`src/rtl/pipe_pkg.sv`:
```
`default_nettype none
// ============================================================================
// Module  : pipe_pkg
// Purpose : Shared definitions for the writeback skid stage: default payload
//           widths, writeback-control bit positions and the occupancy-state
//           encoding used by pipe_skid_stage.
// Ports   : none (package)
// Config  : PIPE_SKID_STAGE_PERF_EN (consumed by pipe_skid_stage)
// Revision: 1.0 - initial release
// ============================================================================
package pipe_pkg;

  // Default widths of the writeback payload.
  localparam int DATA_W_DEF = 32;
  localparam int CTRL_W_DEF = 2;
  localparam int REG_W_DEF  = 5;

  // Positions inside the writeback-control field.
  localparam int WB_REGWRITE_BIT = 1;
  localparam int WB_MEMTOREG_BIT = 0;

  // Occupancy encoding; the code equals the number of held entries.
  typedef enum logic [1:0] {
    OCC_EMPTY = 2'd0,
    OCC_ONE   = 2'd1,
    OCC_FULL  = 2'd2
  } occ_state_e;

endpackage : pipe_pkg
`default_nettype wire

```
`src/rtl/pipe_entry_reg.sv`:
```
`default_nettype none
// ============================================================================
// Module  : pipe_entry_reg
// Purpose : One payload slot of the skid stage. Loads d when load is high,
//           clears to zero on reset or on clr (clr wins over load).
// Ports   : clk   - clock, rising edge
//           rst_n - synchronous active-low reset
//           clr   - synchronous clear
//           load  - load enable
//           d     - next payload
//           q     - held payload
// Config  : none
// Revision: 1.0 - initial release
// ============================================================================
module pipe_entry_reg
  import pipe_pkg::*;
#(
  parameter int WIDTH = 8
) (
  input  logic             clk,
  input  logic             rst_n,
  input  logic             clr,
  input  logic             load,
  input  logic [WIDTH-1:0] d,
  output logic [WIDTH-1:0] q
);

  always_ff @(posedge clk) begin
    if (!rst_n) begin
      q <= '0;
    end else if (clr) begin
      q <= '0;
    end else if (load) begin
      q <= d;
    end
  end

endmodule : pipe_entry_reg
`default_nettype wire

```
`src/rtl/pipe_skid_stage.sv`:
```
`default_nettype none
// ============================================================================
// Module  : pipe_skid_stage
// Purpose : Two-entry writeback pipeline stage (head + skid register) with a
//           registered in_ready_o, so upstream ready never depends
//           combinationally on out_ready_i. Entries leave in acceptance order.
// Ports   : clk_i, rst_n_i         - clock, synchronous active-low reset
//           flush_i                - discard all held entries
//           in_valid_i/in_ready_o  - upstream handshake
//           in_wb_i/in_rdata_i/in_alu_i/in_rd_i - upstream payload
//           out_valid_o/out_ready_i - downstream handshake
//           out_wb_o/out_rdata_o/out_alu_o/out_rd_o - head payload
//           count_o                - occupancy 0..2
//           stall_cnt_o            - stall counter (PIPE_SKID_STAGE_PERF_EN only)
// Config  : PIPE_SKID_STAGE_PERF_EN adds the 32-bit stall counter output.
// Revision: 1.0 - initial release
// ============================================================================
module pipe_skid_stage
  import pipe_pkg::*;
#(
  parameter int DATA_W = DATA_W_DEF,
  parameter int CTRL_W = CTRL_W_DEF,
  parameter int REG_W  = REG_W_DEF
) (
  input  logic              clk_i,
  input  logic              rst_n_i,
  input  logic              flush_i,
  input  logic              in_valid_i,
  output logic              in_ready_o,
  input  logic [CTRL_W-1:0] in_wb_i,
  input  logic [DATA_W-1:0] in_rdata_i,
  input  logic [DATA_W-1:0] in_alu_i,
  input  logic [REG_W-1:0]  in_rd_i,
  output logic              out_valid_o,
  input  logic              out_ready_i,
  output logic [CTRL_W-1:0] out_wb_o,
  output logic [DATA_W-1:0] out_rdata_o,
  output logic [DATA_W-1:0] out_alu_o,
  output logic [REG_W-1:0]  out_rd_o,
  output logic [1:0]        count_o
`ifdef PIPE_SKID_STAGE_PERF_EN
  ,
  output logic [31:0]       stall_cnt_o
`endif
);

  localparam int ENTRY_W = CTRL_W + 2 * DATA_W + REG_W;

  occ_state_e          r_state;
  occ_state_e          w_state_nxt;
  logic                r_in_ready;

  logic                w_accept;
  logic                w_pop;
  logic                w_head_load;
  logic                w_head_from_skid;
  logic                w_skid_load;

  logic [CTRL_W-1:0]   w_in_wb;
  logic [ENTRY_W-1:0]  w_in_entry;
  logic [ENTRY_W-1:0]  w_head_d;
  logic [ENTRY_W-1:0]  w_head_q;
  logic [ENTRY_W-1:0]  w_skid_q;

  logic [CTRL_W-1:0]   w_head_wb;

  // --------------------------------------------------------------------------
  // Handshake
  // --------------------------------------------------------------------------
  assign in_ready_o  = r_in_ready;
  assign out_valid_o = (r_state != OCC_EMPTY);
  assign w_accept    = in_valid_i && r_in_ready;
  assign w_pop       = out_valid_o && out_ready_i;
  assign count_o     = r_state;

  // A write to register 0 is meaningless, so RegWrite is dropped on entry.
  always_comb begin
    w_in_wb = in_wb_i;
    if (in_rd_i == '0) begin
      w_in_wb[WB_REGWRITE_BIT] = 1'b0;
    end
  end

  assign w_in_entry = {w_in_wb, in_rdata_i, in_alu_i, in_rd_i};
  assign w_head_d   = w_head_from_skid ? w_skid_q : w_in_entry;

  // --------------------------------------------------------------------------
  // Occupancy state machine
  // --------------------------------------------------------------------------
  always_ff @(posedge clk_i) begin
    if (!rst_n_i) begin
      r_state    <= OCC_EMPTY;
      r_in_ready <= 1'b1;
    end else begin
      r_state    <= w_state_nxt;
      // Ready is precomputed from the next state so it can be a flop output.
      r_in_ready <= (w_state_nxt != OCC_FULL);
    end
  end

  always_comb begin
    w_state_nxt      = r_state;
    w_head_load      = 1'b0;
    w_head_from_skid = 1'b0;
    w_skid_load      = 1'b0;

    case (r_state)
      OCC_EMPTY: begin
        if (w_accept) begin
          w_state_nxt = OCC_ONE;
          w_head_load = 1'b1;
        end
      end
      OCC_ONE: begin
        if (w_accept && w_pop) begin
          w_head_load = 1'b1;
        end else if (w_accept) begin
          w_state_nxt = OCC_FULL;
          w_skid_load = 1'b1;
        end else if (w_pop) begin
          w_state_nxt = OCC_EMPTY;
        end
      end
      OCC_FULL: begin
        // No accept is possible here: in_ready_o is low while FULL.
        if (w_pop) begin
          w_state_nxt      = OCC_ONE;
          w_head_load      = 1'b1;
          w_head_from_skid = 1'b1;
        end
      end
      default: begin
        w_state_nxt = OCC_EMPTY;
      end
    endcase

    // Flush drops everything, including a same-cycle incoming entry; the head
    // payload is left untouched so the outputs just hold while invalid.
    if (flush_i) begin
      w_state_nxt      = OCC_EMPTY;
      w_head_load      = 1'b0;
      w_head_from_skid = 1'b0;
      w_skid_load      = 1'b0;
    end
  end

  // --------------------------------------------------------------------------
  // Payload storage
  // --------------------------------------------------------------------------
  pipe_entry_reg #(
    .WIDTH (ENTRY_W)
  ) u_head_reg (
    .clk   (clk_i),
    .rst_n (rst_n_i),
    .clr   (1'b0),
    .load  (w_head_load),
    .d     (w_head_d),
    .q     (w_head_q)
  );

  pipe_entry_reg #(
    .WIDTH (ENTRY_W)
  ) u_skid_reg (
    .clk   (clk_i),
    .rst_n (rst_n_i),
    .clr   (flush_i),
    .load  (w_skid_load),
    .d     (w_in_entry),
    .q     (w_skid_q)
  );

  assign {w_head_wb, out_rdata_o, out_alu_o, out_rd_o} = w_head_q;

  // An invalid head must not cause a register write downstream.
  assign out_wb_o = out_valid_o ? w_head_wb : '0;

  // --------------------------------------------------------------------------
  // Optional stall counter (not affected by flush)
  // --------------------------------------------------------------------------
`ifdef PIPE_SKID_STAGE_PERF_EN
  logic [31:0] r_stall_cnt;

  always_ff @(posedge clk_i) begin
    if (!rst_n_i) begin
      r_stall_cnt <= '0;
    end else if (out_valid_o && !out_ready_i) begin
      r_stall_cnt <= r_stall_cnt + 32'd1;
    end
  end

  assign stall_cnt_o = r_stall_cnt;
`endif

endmodule : pipe_skid_stage
`default_nettype wire
```
`config.mk`:
```
export PLATFORM = asap7
export DESIGN_NAME = pipe_skid_stage
export DESIGN_NICKNAME = d
export VERILOG_FILES = /design/src/rtl/pipe_pkg.sv /design/src/rtl/pipe_entry_reg.sv /design/src/rtl/pipe_skid_stage.sv
export SDC_FILE = /design/constraint.sdc
export NUM_CORES = 1
export LEC_CHECK = 0
export ABC_AREA = 1
export BUFFER_PORTS_ARGS = -buffer_cell BUFx2_ASAP7_75t_R
export CORE_UTILIZATION = 53
export CORNER = BC
export CTS_CLUSTER_DIAMETER = 8
export DETAILED_ROUTE_END_ITERATION = 8
export PLACE_DENSITY_LB_ADDON = 0.1
export SLEW_MARGIN = 20
export SYNTH_ARGS = -nofsm -noshare
export SYNTH_HDL_FRONTEND = slang
export SYNTH_SLANG_ARGS = --single-unit
```
`constraint.sdc`:
```
# times in ps, capacitances in fF
create_clock -name clk_i -period 149 [get_ports clk_i]
set_input_delay 14.9 -clock clk_i [delete_from_list [all_inputs] [get_ports clk_i]]
set_output_delay 14.9 -clock clk_i [all_outputs]
set_load 0.5 [all_outputs]
```
Yosys cells after proc, flatten, opt, wreduce, memory -nomap -nowiden
Cells that the tools add are included.

operators by class
  equal/unequal tests = 3
  multiplexer cells = 20
  bitwise gates (word level) = 1
  reductions and logical operators = 7

operators with widths
  cell                count
  $mux 71             1
  $mux 2              7
  $mux 1              10
  $pmux 2 s3          1
  $logic_not 5->1     1
  $logic_and 1x1->1   3
  $pmux 1 s3          1
  $eq 2x1->1 const B  1
  $eq 2x2->1 const B  1
  $logic_not 2->1     1
  $ne 2x2->1 const B  1
  $reduce_bool 2->1   1
  $reduce_or 2->1     1
  $not 1->1           1

word-level totals
  bits in registers = 145
  input bits = 76
  output and inout bits = 75
  logic and storage cells = 35

Depth between registers and ports, before layout
Gate-level depths: netlist of the first run.

  depth after elaboration = 8
  depth in mapped cells = 8
  depth with buffers taken out = 7

By module
Synthesis of the first run repeated with hierarchy kept, for this count alone.

unflattened totals
  cell total of the unflattened synthesis = 1032
  area total of the unflattened synthesis = 136.862 um^2

modules (own cells, without submodules)
  module           instances  cells each  area an instance (um^2)  sequential area each (um^2)
  pipe_entry_reg   2          381         55.666                   20.704
  pipe_skid_stage  1          270         25.530                   0.875

Least setup slack after synthesis of the first run
No wires, ideal clock.

  kind = register to register
  from = reg r_state[0] (netlist: count_o[0])
  to = reg u_skid_reg.q[49]
  library setup time = 15.4 ps
  arrival time = 158.0 ps
  required time = 133.6 ps
  path slack = -24.4 ps
  stages on the path, launching flop included = 8
  path buffers = 2
  clock period less this slack = 173.4 ps
  path through = DFFHQNx1 > INVx2 > AND3x1 > NAND3x1 > BUFx6f > BUFx3 > AND2x2 > NOR2x1

between the ends
  longest elaborated chain between the ends = 6
  elaborated cells between the ends (all ways) = 7
  classes of those cells = 1 x eq/ne; 3 x mux; 3 x reduce/logical

ends and longest elaborated chain
  item                    RTL line                source
  start, declared         pipe_skid_stage.sv:49   occ_state_e r_state;
  start signal, assigned  pipe_skid_stage.sv:95   r_state <= w_state_nxt;
  $reduce_bool 2->1       pipe_skid_stage.sv:71   assign out_valid_o = (r_state != OCC_EMPTY);
  $logic_and 1x1->1       pipe_skid_stage.sv:73   assign w_pop = out_valid_o && out_ready_i;
  $logic_and 1x1->1       pipe_skid_stage.sv:115  if (w_accept && w_pop) begin
  $mux 1                  pipe_skid_stage.sv:115
  $mux 1 (*)              pipe_skid_stage.sv:107  case (r_state)
  $mux 1 (*)              pipe_skid_stage.sv:139  if (flush_i) begin
  end signal, assigned    pipe_entry_reg.sv:30    q <= '0;
  end signal, assigned    pipe_entry_reg.sv:32    q <= '0;
  end signal, assigned    pipe_entry_reg.sv:34    q <= d;
  end, declared           pipe_entry_reg.sv:25    output logic [WIDTH-1:0] q

Mark *: on every way between the ends. The rest lies on a longest branch, timed or not.
A chain may end at the register's enable or synchronous reset.

Worst setup path in the final report of the first run
  from = reg r_state[0] (netlist: count_o[0])
  to = reg u_head_reg.q[63]

between the ends
  longest elaborated chain between the ends = 6
  elaborated cells between the ends (all ways) = 13
  classes of those cells = 2 x eq/ne; 7 x mux; 4 x reduce/logical

ends and longest elaborated chain
  item                                         RTL line
  $reduce_bool 2->1                            pipe_skid_stage.sv:71
  $logic_and 1x1->1                            pipe_skid_stage.sv:73
  $logic_and 1x1->1 or $mux 1 (tied branches)  pipe_skid_stage.sv:115, pipe_skid_stage.sv:126
  $mux 1 (on tied branches)                    pipe_skid_stage.sv:115, pipe_skid_stage.sv:107
  $pmux 1 s3 or $mux 1 (tied branches)         pipe_skid_stage.sv:107, pipe_skid_stage.sv:139
  $mux 1 or $mux 71 (tied branches)            pipe_skid_stage.sv:139, pipe_skid_stage.sv:85
  end signal, assigned                         pipe_entry_reg.sv:30
  end signal, assigned                         pipe_entry_reg.sv:32
  end signal, assigned                         pipe_entry_reg.sv:34
  end, declared                                pipe_entry_reg.sv:25

Parallel ways exist; a longest one is shown, timed or not.

==> results of run 1 <==
## sequential cells by signal, summed over array words and instances, names as in the netlist
signal and count:
u_skid_reg.q 71, count_o 2, u_head_reg.q 71, in_ready_o 1
## routing by layer
layer	GRT usage	vias up	part of all wire
M7	0	-	0
M6	0	0	0
M5	0.0290	0	0.035
M4	0.0243	105	0.083
M3	0.245	525	0.50
M2	0.284	5387	0.38
M1	-	3857	-
## placed cells by master (no fill, tap or decap), drive strengths merged, types with 2 or more instances in the layout
cell,instances
BUF,530
NOR2,218
INV,162
DFFHQN,145
OAI21,141
AOI21,76
NOR3,71
AND2,69
NAND2,13
NAND3,8
OA21,2
AND3,2
## power groups by stage
stage	clock, mW	sequential [mW]	combinational [mW]
finish	1.66	1.56	0.878
global route	1.72	1.56	0.915
CTS	1.67	1.56	0.839
detailed placement	0	1.61	0.596
global placement	0	1.61	0.594
floorplan	0	1.61	0.469
## area by class of cell
type                       count  area (um^2)
timing repair buffer         505         48.6
clock inverter                 7        0.875
sequential                   145         42.3
fill                        1033         47.8
multi-input combinational    602         77.6
clock buffer                  25         5.25
inverter                     156         6.94
tap                          112         3.27
## kinds of logic after synthesis
group	synth area share
AND/OR/NAND/NOR	0.307
adder cells (fa/ha/maj)	0.00104
AO/OA/AOI/OAI	0.203
flip-flops	0.335
buffers and inverters	0.153
## stage by stage
step / setup TNS (ps) / hold slack, ps / power [mW] / instances
final: -4482 / 2.03 / 4.10 / 1552
after global routing: -5189 / 0.576 / 4.20 / 1552
after CTS: -4157 / 0.0000139 / 4.07 / 1549
after detailed placement: -4057 / 32.2 / 2.20 / 1232
after global placement: -3798 / 31.9 / 2.20 / 1232
after floorplan: -2792 / 17.5 / 2.08 / 1038
## tightest hold or removal path, stage by stage
cell and delay [ps]:
BUFx2 10, BUFx2 12, BUFx2 12, BUFx2 13
OAI21x1 8, NOR2x1 6
## worst max path at each step
stage	start	end	slack (ps)	cells after the start
after detailed placement	count_o[1]	u_head_reg.q[59]	-37	7
after global placement	count_o[1]	u_head_reg.q[59]	-35	7
after global routing	count_o[0]	out_wb_o[0]	-45	5
after CTS	count_o[0]	out_wb_o[0]	-38	5
final	count_o[0]	u_head_reg.q[63]	-39	7
after floorplan	count_o[0]	u_skid_reg.q[11]	-21	7
## repair_timing
action                                  4_1_cts  5_1_grt
gates cloned                                 33        5
endpoints found under the hold margin       143        1
hold buffers                                220        1
setup buffers                                32        6
pin swaps                                    32      103
gates resized for setup                     196      107
endpoints found under the setup margin      150      151
==> impl_metrics.yaml, run 1 <==
placed_design:
  port_buffers: 150
  hpwl_um: 1630
  placed_cell_area_um2: 137
  gp_congestion: 0.545
  dp_slack_ps: -36.5
synth:
  synth_nets: 1114
  yosysMostFrequentCell: "NOR2x1"
  synth_seq_cells: 145
  synth_flop_cell: "DFFHQNx1"
  yosys_warnings: 1
  syn_area_um2: 126
  yosys.area.top_type: "DFFHQNx1"
  synth_area_per_cell_um2: 0.121
  async_flop_share: 0
  ys_top_cells_by_count: "216 x NOR2x1, 152 x INVx1, 145 x DFFHQNx1"
  yosys-top-cells-area: "DFFHQNx1 34%, NOR2x1 15%, OAI21x1 13%"
  ys_types: 22
  yosys.area.top_type_share: 0.335
  syn_inst: 1038
  synth_seq_area_share: 0.335
drt:
  firstDrtPassIters: 3
  wl_per_cell_um: 1.95
  totalWireLength_um: 3030
  wl_m3_um: 1510
  via_count: 9874
  wl_m4_um: 252
  drtIter0Drc: 102
  vias_per_cell: 6.36
  drt-m2-wl_um: 1160
  drc: 0
  detail-route-antenna-nets: 0
cells_and_area:
  finalNetCount: 1503
  drive_above_1_share: 0.490
  area_delta_synth_final_pct: 46.6
  design_area_um2: 185
  final_core_util: 0.794
  diodes: 0
critical_path:
  reg2reg_depth: 7
  worstPathRequired_ps: 201
  crit_family: "buffers and inverters"
  worstReg2RegStart: "count_o[0]"
  max_stage_delay_ps: 46
  worst-path-buf-inv: 3
  crit_slowest_cell: "DFFHQNx2"
  critPathLaunchType: "flop"
  cpMostUsedCell: "BUFx6f"
  critical_path_arrival_ps: 240
  crit_type: "reg2reg"
  crit_fanout: 10
  crit_path_end_kind: "flop"
  r2r-end: "u_head_reg.q[63]"
  r2r_setup_slack_ps: -39
  crit_chain: "BUFx6f, BUFx6f, MAJx2, NAND2x2, BUFx3, NOR3x1, NOR2x1"
sta:
  slew-limit-headroom: 0.599
  finalHoldViolations: 0
  fin_skew_ps: 4.27
  rsz0062_at_grt: "true"
  worst_slew_pin_slew_ps: 128
  finalCriticalPeriod_ps: 188
  max_freq_mhz: 5320
  fin_crit_sh: 1.26
  worst_slack_ps: -38.9
  finalSetupViolCount: 151
  slew_viol_final: 0
power_and_ir_drop:
  comb_power_share: 0.214
  sequentialPowerShare: 0.381
  power.internal_mw: 2.99
  power.leakage_nw: 128
  p_sw_mw: 1.11
  switching_share: 0.272
  peakVddDrop_v: 0.0101
  clockPowerShare: 0.405
  powerDensity_nw_per_um2: 22200
clock_network:
  root_buffer: "BUFx4"
  clk_pin_slew_ps: 13
  tritoncts: "built"
  htree_levels: 4
  cts-buffers-inserted: 17
  clk_latency_ps: 63
  cts_sinks: 145
  clockBufferDepth: 2
min_path:
  hp-class: "in2reg"
  hold_depth: 6
  hp-start: "in_alu_i[31]"
  hold_end: "u_skid_reg.q[36]"
run:
  cap_violations: 0
status:
  status: "finished, violations left"
  violations: "setup timing"
grt:
  grt_usage: 0.120
  grt_pass1_wl_um: 4670
  grt_max_degree: 35
  grt_pass1_vias: 9563
  gr-total-overflow: 0
die:
  io_pins: 151
  rows: 56
  start_util: 0.542
  dieArea_um2: 304
  core-area_um2: 233
  dieWidth_um: 17.4
  die_h_um: 17.4
No activity file was read; power rests on OpenSTA's default activity.
==> run 2: changes to the inputs <==
- SYNTH_HIERARCHICAL: unset -> 1
- SYNTH_MINIMUM_KEEP_SIZE: unset -> 0
==> run 2 against run 1 <==
Compared with the run above:
- critical path type unchanged
- total power fell by 7.5%
- the flow still finishes with violations (setup timing)
- largest power group unchanged
- clock power fell by 5%
- register-to-register slack got worse by 14 ps
- sequential power fell by 3%
- area after synthesis rose by 8.5%
- final area rose by 1.3%
==> impl_metrics.yaml, run 2 <==
status:
  status: "finished, violations left"
  violations: "setup timing"
die:
  dieArea_um2: 326
  rows: 59
  io_pins: 151
  core-area_um2: 255
  start_util: 0.536
  dieWidth_um: 18.1
  die_h_um: 18.1
synth:
  syn_area_um2: 137
  ys_top_cells_by_count: "362 x NAND2x1, 147 x AOI21x1, 145 x DFFHQNx1"
  yosysMostFrequentCell: "NAND2x1"
  yosys-top-cells-area: "DFFHQNx1 31%, NAND2x1 23%, NAND2x2 15%"
  yosys_warnings: 34
  synth_area_per_cell_um2: 0.133
  synth_seq_cells: 145
  syn_inst: 1032
  synth_flop_cell: "DFFHQNx1"
  yosys.area.top_type_share: 0.309
  async_flop_share: 0
  synth_nets: 1108
  ys_types: 24
  synth_seq_area_share: 0.309
  yosys.area.top_type: "DFFHQNx1"
cells_and_area:
  diodes: 0
  final-instance-count-excl-fill: 1622
  drive_above_1_share: 0.591
  most-common-layout-cells: "374 x BUFx2, 304 x NAND2x1, 199 x NAND2x2"
  design_area_um2: 187
  final_core_util: 0.733
  layout_commonest_cell: "BUFx2"
  area_delta_synth_final_pct: 36.8
  finalNetCount: 1567
power_and_ir_drop:
  power.leakage_nw: 151
  peakVddDrop_v: 0.0111
  powerDensity_nw_per_um2: 20300
  power.total_mw: 3.80
drt:
  vias_per_cell: 5.65
  drc: 0
  drt-m2-wl_um: 1030
  drtIter0Drc: 50
  firstDrtPassIters: 4
  wl_m3_um: 1320
  detail-route-antenna-nets: 0
  wl_m4_um: 144
  via_count: 9158
  totalWireLength_um: 2590
  wl_per_cell_um: 1.59
critical_path:
  crit_fanout: 20
  crit_type: "reg2reg"
  critical_path_arrival_ps: 261
  critPathLaunchType: "flop"
  worstPathRequired_ps: 208
  r2r_setup_slack_ps: -53
  crit_path_end_kind: "flop"
sta:
  fin_skew_ps: 3.62
  finalCriticalPeriod_ps: 202
  fin_hold_ws_ps: 2.58
  max_freq_mhz: 4950
  final.setup.tns_ps: -6995
  slew_viol_final: 0
  slew-limit-headroom: 0.748
  fin_crit_sh: 1.36
  worst_slack_ps: -53.1
  worst_slew_pin_slew_ps: 80.6
  finalSetupViolCount: 148
  rsz0062_at_grt: "true"
  finalHoldViolations: 0
placed_design:
  numPlacedInstances: 1317
  port_buffers: 150
  placed_cell_area_um2: 150
  gp_congestion: 0.525
  hpwl_um: 1710
  dp_slack_ps: -60.9
clock_network:
  tritoncts: "built"
  cts-buffers-inserted: 17
  cts_sinks: 145
  clk_latency_ps: 62
  htree_levels: 4
  clk_pin_slew_ps: 14
  clockBufferDepth: 2
  root_buffer: "BUFx4"
grt:
  grt_pass1_vias: 9101
  gr-total-overflow: 0
  grt_max_degree: 28
  grt_pass1_wl_um: 4210
  grt_usage: 0.0995
run:
  cap_violations: 0
min_path:
  hp-class: "in2reg"
[run 2: cell count changes in the layout (fill, tap and decap cells not counted), moves of 52 or more]
cell,change
INVx1,-139
NAND2x1,+300
NOR3x2,-58
OAI21x1,-138
NAND2x2,+190
AND2x4,-52
INVx3,+117
NOR2x1,-198
AOI21x1,+71
[run 2: where the power goes]
part,total (mW),internal (mW),leakage (nW),switching (mW)
clock network,1.58,0.905,5.16,0.677
registers,1.51,1.50,23.9,0.0151
logic,0.702,0.347,122,0.355
total,3.80,2.75,151,1.05
[run 2: final timing paths]
path                                        from               end  cells after the start
worst max-delay path                  count_o[1]  u_head_reg/q[61]                     10
worst min-delay path                 in_alu_i[4]   u_skid_reg/q[9]                      6
worst max register to register        count_o[1]  u_head_reg/q[61]                     10
worst min register to register  u_head_reg/q[43]  u_head_reg/q[43]                      3
[run 2: cell type report]
class	instances	area, um^2
clock buffer	22	4.55
clock inverter	10	1.66
fill	1343	68.3
inverter	156	12.1
multi-input combinational	667	75.0
sequential	145	42.3
tap	118	3.44
tie	1	0.0437
timing repair buffer	498	47.4
timing repair inverter	5	0.714
[run 2: worst max-delay path: stages (launching register included)]
cell	delay, ps
DFFHQNx2	44
BUFx6f	17
INVx5	5
AOI21x1	10
INVx1	8
NAND2x1	16
NOR2x2	14
BUFx6f	18
BUFx12f	16
NAND2x1	22
AOI21x1	10
[run 2: what timing repair did]
action,4_1_cts,5_1_grt
hold buffers,222,4
pin swaps,132,64
setup buffers,16,17
resized for setup,122,41
endpoints found under the setup margin,148,156
gates cloned,13,4
endpoints found under the hold margin,145,4
[run 2: logic make-up after synthesis]
family	count (synthesis)	synth area share
simple gates	517	0.394
buf+inv	219	0.168
compound gates	150	0.128
flops	145	0.309
other cells	1	0.000320
[run 2: metal layers]
metal	part of all wire	track usage	up-vias
M1	-	-	3955
M2	0.40	0.218	4804
M3	0.51	0.212	298
M4	0.056	0.0254	101
M5	0.034	0.0274	0
M6	0	0	0
M7	0	0	-
==> run 3: changes to the inputs <==
- SKIP_CTS_REPAIR_TIMING: unset -> 1
==> run 3 against run 2 <==
Compared with the run above:
- the run still ends with setup timing unresolved
- worst setup slack got worse by 2.0 ps
- sequential power barely moved
- clock power about the same
- die area did not move
- combinational power shrank 8.3%
- worst hold slack lost 2.3 ps
- sequential cell count did not move
- fmax decreased by 1.0%
- register-to-register slack worse by 2 ps
==> impl_metrics.yaml, run 3 (synthesis gave the netlist of run 2 again) <==
critical_path:
  critical_path_arrival_ps: 260
  startpoint: "count_o[0]"
  crit_fanout: 20
  worstReg2RegStart: "count_o[0]"
  crit_type: "reg2reg"
  crit_path_end_kind: "flop"
  worstPathRequired_ps: 205
  critPathLaunchType: "flop"
cells_and_area:
  most-common-layout-cells: "368 x BUFx2, 331 x NAND2x1, 172 x NAND2x2"
  diodes: 0
  final-instance-count-excl-fill: 1614
  drive_above_1_share: 0.571
  layout_commonest_cell: "BUFx2"
  area_delta_synth_final_pct: 35.2
  finalNetCount: 1559
  design_area_um2: 185
clock_network:
  tritoncts: "built"
  cts_sinks: 145
  clockBufferDepth: 2
  root_buffer: "BUFx4"
  clk_pin_slew_ps: 15
  htree_levels: 4
  cts-buffers-inserted: 17
  clk_latency_ps: 63
grt:
  gr-total-overflow: 0
  grt_pass1_wl_um: 3610
  grt_pass1_vias: 7626
  grt_usage: 0.0859
  grt_max_degree: 28
power_and_ir_drop:
  comb_power_share: 0.172
  sequentialPowerShare: 0.404
  switching_share: 0.274
  powerDensity_nw_per_um2: 20200
  p_sw_mw: 1.03
  power.leakage_nw: 151
  power.internal_mw: 2.71
  peakVddDrop_v: 0.0117
  clockPowerShare: 0.424
sta:
  worst_slew_pin_slew_ps: 80.3
  fin_crit_sh: 1.37
  fin_hold_ws_ps: 0.229
  slew_viol_final: 0
  finalSetupViolCount: 148
  max_freq_mhz: 4900
  worst_slack_ps: -55.2
  rsz0062_at_grt: "true"
  finalHoldViolations: 0
  slew-limit-headroom: 0.749
  finalCriticalPeriod_ps: 204
  fin_skew_ps: 4.53
die:
  dieWidth_um: 18.1
  core-area_um2: 255
  die_h_um: 18.1
  rows: 59
  io_pins: 151
  start_util: 0.536
  dieArea_um2: 326
status:
  violations: "setup timing"
  status: "finished, violations left"
placed_design:
  port_buffers: 150
  dp_slack_ps: -60.9
  gp_congestion: 0.525
  numPlacedInstances: 1317
  hpwl_um: 1710
  placed_cell_area_um2: 150
drt:
  detail-route-antenna-nets: 0
  drc: 0
  wl_per_cell_um: 1.58
  drt-m2-wl_um: 1020
  vias_per_cell: 5.63
  wl_m4_um: 138
  firstDrtPassIters: 4
  wl_m3_um: 1300
  totalWireLength_um: 2550
  drtIter0Drc: 59
  via_count: 9079
min_path:
  hp-class: "in2reg"
  hp-start: "in_alu_i[5]"
run:
  cap_violations: 0
run 3: power groups by stage:
stage | logic, mW | clock network (mW) | registers [mW]
after floorplan | 0.350 | 0 | 1.56
after global placement | 0.456 | 0 | 1.56
after detailed placement | 0.457 | 0 | 1.56
after CTS | 0.458 | 1.60 | 1.51
after global routing | 0.673 | 1.65 | 1.51
final | 0.644 | 1.59 | 1.51
run 3: area by class of cell:
cell class,count,area [um^2]
clock buffers,22,4.55
clock inverters,10,1.66
fillers,1309,70.5
inverters,156,12.1
multi-input cells,667,73.5
flip-flops and latches,145,42.3
well taps,118,3.44
tie cells,1,0.0437
repair buffers,491,46.8
repair inverters,4,0.554
run 3: routing by layer:
metal,up-vias,global-route usage,part of all wire
M1,3939,-,-
M2,4776,0.196,0.40
M3,270,0.169,0.51
M4,94,0.0279,0.054
M5,0,0.0279,0.033
M6,0,0,0
M7,-,0,0
run 3: critical path, stage by stage, from the launching register on:
cell and delay [ps]:
DFFHQNx1 43, BUFx3 18, AOI21x1 11, NOR2x1 12
NAND2x1 16, NOR2x2 14, BUFx3 18, BUFx10 20
NAND2x1 19, AOI21x1 10
run 3: path summary, 6_finish.rpt:
| check | end | slack, ps | cells past startpoint |
|---|---|---|---|
| max | u_head_reg/q[67] | -55 | 9 |
| min | u_skid_reg/q[10] | 0.2 | 6 |
| max reg2reg | u_head_reg/q[67] | -55 | 9 |
| min reg2reg | u_head_reg/q[66] | 45 | 3 |
run 3: through the flow:
stage | setup TNS [ps] | total power, mW | util
2_1_floorplan | -4641 | 1.91 | -
3_3_place_gp | -7168 | 2.02 | 0.588
5_1_grt | -8087 | 3.83 | 0.724
4_1_cts | -7485 | 3.57 | 0.613
3_5_place_dp | -7497 | 2.02 | 0.588
6_report | -7177 | 3.74 | 0.724
